===== src/rtl/wave_ctrl_pkg.sv =====
// Shared definitions for the DDS waveform-select front end: mode encodings,
// 50 MHz timing defaults and waveform index names.
package wave_ctrl_pkg;

  typedef enum logic {
    MODE_DIRECT = 1'b0,
    MODE_STEP   = 1'b1
  } mode_e;

  typedef enum logic [1:0] {
    SINE     = 2'd0,
    SQUARE   = 2'd1,
    SAWTOOTH = 2'd2,
    TRIANGLE = 2'd3
  } wave_e;

  localparam int unsigned CNT_MAX_50M = 999_999;
  localparam int unsigned RPT_DLY_50M = 24_999_999;
  localparam int unsigned RPT_PER_50M = 9_999_999;

  // Bits needed to hold 0..max_val; never less than one.
  function automatic int unsigned cnt_width(input int unsigned max_val);
    return (max_val < 2) ? 1 : $clog2(max_val + 1);
  endfunction

endpackage


===== src/rtl/key_debounce_ch.sv =====
// One key channel: 2-flop synchroniser plus saturating stable-low counter,
// giving a one-cycle press strobe and a level "held" flag.
module key_debounce_ch
  import wave_ctrl_pkg::*;
#(
  parameter int unsigned CNT_MAX = CNT_MAX_50M
) (
  input  logic sys_clk,
  input  logic sys_rst_n,
  input  logic key_n,
  output logic press,
  output logic held
);

  localparam int unsigned   CW      = cnt_width(CNT_MAX);
  localparam logic [CW-1:0] CNT_TOP = CW'(CNT_MAX);
  localparam logic [CW-1:0] CNT_ARM = CW'(CNT_MAX - 1);

  logic          sync1_q, sync2_q;
  logic [CW-1:0] cnt_q, cnt_d;
  logic          press_q, press_d;

  always_comb begin
    cnt_d = cnt_q;
    if (sync2_q) begin
      cnt_d = '0;
    end else if (cnt_q != CNT_TOP) begin
      cnt_d = cnt_q + CW'(1);
    end
    // Strobe is registered so it lines up with the cycle held first rises.
    press_d = !sync2_q && (cnt_q == CNT_ARM);
  end

  always_ff @(posedge sys_clk) begin
    if (!sys_rst_n) begin
      sync1_q <= 1'b1;
      sync2_q <= 1'b1;
      cnt_q   <= '0;
      press_q <= 1'b0;
    end else begin
      sync1_q <= key_n;
      sync2_q <= sync1_q;
      cnt_q   <= cnt_d;
      press_q <= press_d;
    end
  end

  assign press = press_q;
  assign held  = (cnt_q == CNT_TOP);

endmodule


===== src/rtl/key_mode_sel.sv =====
// Key front end for the DDS generator: debounced keys drive a one-hot waveform
// select, either directly (key i -> wave i) or by next/prev stepping with auto-repeat.
module key_mode_sel
  import wave_ctrl_pkg::*;
#(
  parameter int unsigned N_KEY   = 4,
  parameter int unsigned CNT_MAX = CNT_MAX_50M,
  parameter int unsigned RPT_DLY = RPT_DLY_50M,
  parameter int unsigned RPT_PER = RPT_PER_50M,
  parameter int unsigned RST_SEL = N_KEY - 1
) (
  input  logic                     sys_clk,
  input  logic                     sys_rst_n,
  input  logic [N_KEY-1:0]         key,
  input  logic                     mode,
  output logic [N_KEY-1:0]         wave_sel,
  output logic [$clog2(N_KEY)-1:0] sel_idx,
  output logic                     sel_chg
);

  localparam int unsigned      IW         = $clog2(N_KEY);
  localparam int unsigned      RW         = cnt_width(RPT_DLY);
  localparam logic [IW-1:0]    IDX_LAST   = IW'(N_KEY - 1);
  localparam logic [IW-1:0]    IDX_RST    = IW'(RST_SEL);
  localparam logic [N_KEY-1:0] WAVE_RST   = N_KEY'(1) << RST_SEL;
  localparam logic [RW-1:0]    RPT_FIRE   = RW'(RPT_DLY);
  localparam logic [RW-1:0]    RPT_RELOAD = RW'(RPT_DLY - RPT_PER + 1);

  logic [N_KEY-1:0] press, held;
  logic             unused_held;

  for (genvar gi = 0; gi < N_KEY; gi++) begin : g_key
    key_debounce_ch #(
      .CNT_MAX (CNT_MAX)
    ) u_deb (
      .sys_clk   (sys_clk),
      .sys_rst_n (sys_rst_n),
      .key_n     (key[gi]),
      .press     (press[gi]),
      .held      (held[gi])
    );
  end

  // Only keys 0/1 have a held meaning; the rest exist for direct-mode presses.
  assign unused_held = ^held;

  logic [IW-1:0]    idx_q, idx_d;
  logic [N_KEY-1:0] wave_q, wave_d;
  logic             chg_q, chg_d;
  logic [RW-1:0]    rpt_q, rpt_d;
  logic             one_held, rpt_fire, step_next, step_prev;

  always_comb begin
    idx_d     = idx_q;
    rpt_d     = '0;
    one_held  = held[0] ^ held[1];
    rpt_fire  = 1'b0;
    step_next = 1'b0;
    step_prev = 1'b0;
    if (mode == MODE_STEP) begin
      // After the first repeat the counter reloads so later ones are RPT_PER apart.
      rpt_fire = one_held && (rpt_q == RPT_FIRE);
      if (one_held) begin
        rpt_d = rpt_fire ? RPT_RELOAD : rpt_q + RW'(1);
      end
      step_next = press[0] | (rpt_fire & held[0]);
      step_prev = press[1] | (rpt_fire & held[1]);
      if (step_next && !step_prev) begin
        idx_d = (idx_q == IDX_LAST) ? '0 : idx_q + IW'(1);
      end else if (step_prev && !step_next) begin
        idx_d = (idx_q == '0) ? IDX_LAST : idx_q - IW'(1);
      end
    end else begin
      for (int i = 0; i < N_KEY; i++) begin
        if (press[i]) idx_d = IW'(i);
      end
    end
    chg_d  = (idx_d != idx_q);
    wave_d = N_KEY'(1) << idx_d;
  end

  always_ff @(posedge sys_clk) begin
    if (!sys_rst_n) begin
      idx_q  <= IDX_RST;
      wave_q <= WAVE_RST;
      chg_q  <= 1'b0;
      rpt_q  <= '0;
    end else begin
      idx_q  <= idx_d;
      wave_q <= wave_d;
      chg_q  <= chg_d;
      rpt_q  <= rpt_d;
    end
  end

  assign wave_sel = wave_q;
  assign sel_idx  = idx_q;
  assign sel_chg  = chg_q;

endmodule


===== config.mk =====
export PLATFORM = asap7
export DESIGN_NAME = key_mode_sel
export DESIGN_NICKNAME = d
export VERILOG_FILES = /design/src/rtl/wave_ctrl_pkg.sv /design/src/rtl/key_debounce_ch.sv /design/src/rtl/key_mode_sel.sv
export SDC_FILE = /design/constraint.sdc
export NUM_CORES = 1
export LEC_CHECK = 0
export BUFFER_PORTS_ARGS = -buffer_cell BUFx4_ASAP7_75t_R
export CELL_PAD_IN_SITES_DETAIL_PLACEMENT = 0
export CELL_PAD_IN_SITES_GLOBAL_PLACEMENT = 1
export CORE_ASPECT_RATIO = 0.9
export CORE_UTILIZATION = 30
export CORNER = WC
export CTS_CLUSTER_SIZE = 20
export DETAILED_ROUTE_END_ITERATION = 7
export PLACE_DENSITY = 0.62
export SYNTH_ARGS = -nofsm -noshare
export SYNTH_HDL_FRONTEND = slang
export SYNTH_HIERARCHICAL = 1
export SYNTH_MINIMUM_KEEP_SIZE = 0
export SYNTH_SLANG_ARGS = --single-unit

===== constraint.sdc =====
# times in ps, capacitances in fF
create_clock -name sys_clk -period 720 [get_ports sys_clk]
set_input_delay 144 -clock sys_clk [delete_from_list [all_inputs] [get_ports sys_clk]]
set_output_delay 144 -clock sys_clk [all_outputs]
set_load 2 [all_outputs]

==> impl_metrics.toml <==
[detailed_routing]
dr.pass1.iters = 2
route.detailed.drc = 0
dr.first_iter.drc_count = 144
via_per_inst = 6.62
via_count = 4995
wire_per_inst_um = 1.68
postRouteAntennaNets = 0
drt_wl_total_um = 1270

[place]
finalWeightedCongestion = 0.517
dpl.hpwl_um = 891
dp.cells = 723
dpl_cell_area_sq_um = 84.8
dp_slack_ps = 60.8
io_buffers = 13

[timing]
clock-skew-final_ps = 11.7
max_slew.worst_pin.slew_ps = 116
fin_crit_ps = 661
maxSlewViolCount = 0
fmax_mhz = 1510
finalWorstSetupSlack_ps = 58.8
tns_ps = 0
setup_viol = 0
rsz0062_at_grt = "no"
hold_slack_ps = 54.8
finalHoldViolCount = 0
period_share = 0.918
max-slew-margin-rel = 0.639

[floorplan]
core.rowCount = 58
dieArea_sq_um = 349
die_h_um = 17.8
die_x_um = 19.6
io_pins = 14
coreArea_sq_um = 275
start_util = 0.304

[synthesis]
synth_top_area_share = 0.433
synth.largest_area_cell = "DFFHQNx1"
yosysUniqueCellTypes = 29
synthFlopType = "DFFHQNx1"
ys_ff_latch = 124
synth_area_sq_um = 83.4
synth_commonest_cells = "DFFHQNx1 (124), AND3x1 (72), NAND2x1 (72)"
synth_warnings = 36
ys_top_cells_by_area = "DFFHQNx1 (43%), AND3x1 (7.5%), NAND2x1 (7.5%), OA211x2 (3.4%), OAI21x1 (3.4%)"
synth.most_common_cell = "DFFHQNx1"
syn-num-nets = 638
syn_avg_cell_area_sq_um = 0.132
seq_area_frac_synth = 0.433
synthArstFlopShare = 0
syn_inst = 631

[clock_tree]
cts_resized = 0
ctsHoldBuffers = 0
ctsHtreeMaxLevel = 4
clockRootBuffer = "BUFx4"
clockBufferDepth = 2
cts_sinks = 124
cts_tree = "built"
numCtsBuffers = 17
insertion_delay_ps = 125
clk_pin_slew_ps = 21
cts_setup_buffers = 0

[layout]
diodes = 0
nFillCells = 1242
layoutNonFillerInstCount = 754
synthToLayoutAreaGrowth_pct = 8.53
nets = 633
design_area_sq_um = 90.6
drive_gt1_frac = 0.260

[grt]
track_usage = 0.0463
grt_max_degree = 22
grt_pass1_vias = 4756
overflow = 0
grt_pass1_wl_um = 2150

[min_path]
hp-class = "input pin to flip-flop"

[pwr]
cellLeakagePower_nw = 1150
vdd_drop_max_mv = 1.33
p_per_area_nw_per_um2 = 3910

[critical_path]
cp_slowest_cell = "OR5x2"
crit_chain = "OR5x2, NOR2x1, AND3x1, INVx1, OR4x1, OA211x2, AO22x1, XNOR2x2, OAI21x1, AND3x1"
cp-end-kind = "flip-flop"
crit_top_cell = "AND3x1"
worstPathRequired_ps = 820
cp_max_fo = 6
critPathLaunchType = "flip-flop"
max_stage_delay_ps = 111
cp_data_arrival_time_ps = 762
worstSetupPathType = "flip-flop to flip-flop"

[outcome]
status = "completed"

[job]
drv_cap = 0
## layout make-up
| class | count | area [sq um] | area share |
|---|---|---|---|
| multi-input combinational | 402 | 40.8 | 0.451 |
| sequential | 124 | 36.2 | 0.399 |
| clock buffer | 30 | 5.66 | 0.0625 |
| tap | 116 | 3.38 | 0.0374 |
| inverter | 63 | 2.76 | 0.0304 |
| timing repair buffer | 18 | 1.69 | 0.0187 |
| clock inverter | 1 | 0.0729 | 0.000805 |
## where the power goes
| part | switching (mW) | internal (mW) |
|---|---|---|
| Sequential | 0.000369 | 0.162 |
| Combinational | 0.00209 | 0.00124 |
| Clock | 0.0625 | 0.125 |
## cell usage in the layout, fill, tap and decap left out, drive strengths merged, types with 10 or more instances in the layout
cell,n
AND2,21
AND3,72
BUF,48
DFFHQN,124
INV,64
NAND2,72
NOR2,16
OA211,24
OAI21,24
OR2,26
OR3,31
OR4,30
OR5,19
XNOR2,10
XOR2,12
## registers in the layout (all words and copies together) (netlist names)
| register | flops |
|---|---|
| wave_sel | 4 |
| g_key.u_deb/press | 4 |
| rpt_q | 25 |
| g_key.u_deb/cnt_q | 80 |
| g_key.u_deb/sync2_q | 4 |
| sel_chg | 1 |
| g_key.u_deb/sync1_q | 4 |
| sel_idx | 2 |
## layer usage
metal	up-vias	routed length (um)	global-route usage
M5	0	16	0.0109
M6	0	0	0
M7	-	0	0
M2	2717	592	0.110
M4	17	54	0.0187
M3	111	604	0.0875
M1	2150	-	-
## worst paths after layout
kind	slack (ps)	endpoint	start	cells past startpoint
min reg2reg	66	g_key[1].u_deb/sync2_q	g_key[1].u_deb/sync1_q	1
min	55	g_key[0].u_deb/sync1_q	key[0]	3
max reg2reg	59	wave_sel[1]	g_key[0].u_deb/cnt_q[3]	10
max	59	wave_sel[1]	g_key[0].u_deb/cnt_q[3]	10
## logic make-up (layout without fill, tap and decap cells)
group                     after synthesis  after routing  synth area share
AOI/OAI and AO/OA                      79             79             0.109
xor gates and xnor gates               22             22            0.0425
buffers and inverters                 105            112            0.0772
DFF                                   124            124             0.433
and+or+nand+nor                       301            301             0.338
## critical path: cells and delay by family, from the launching register on
family	cells	cell delay, ps
xor gates and xnor gates	1	46
DFF	1	99
buffers and inverters	1	22
AOI/OAI and AO/OA	3	150
and+or+nand+nor	5	318
## per-stage QoR
| stage | power (mW) | utilization |
|---|---|---|
| after floorplan | 0.170 | - |
| after global placement | 0.171 | 0.309 |
| after detailed placement | 0.172 | 0.309 |
| after CTS | 0.357 | 0.329 |
| after global routing | 0.363 | 0.329 |
| final | 0.354 | 0.329 |
Note: power is estimated with default switching activity, not from simulation.
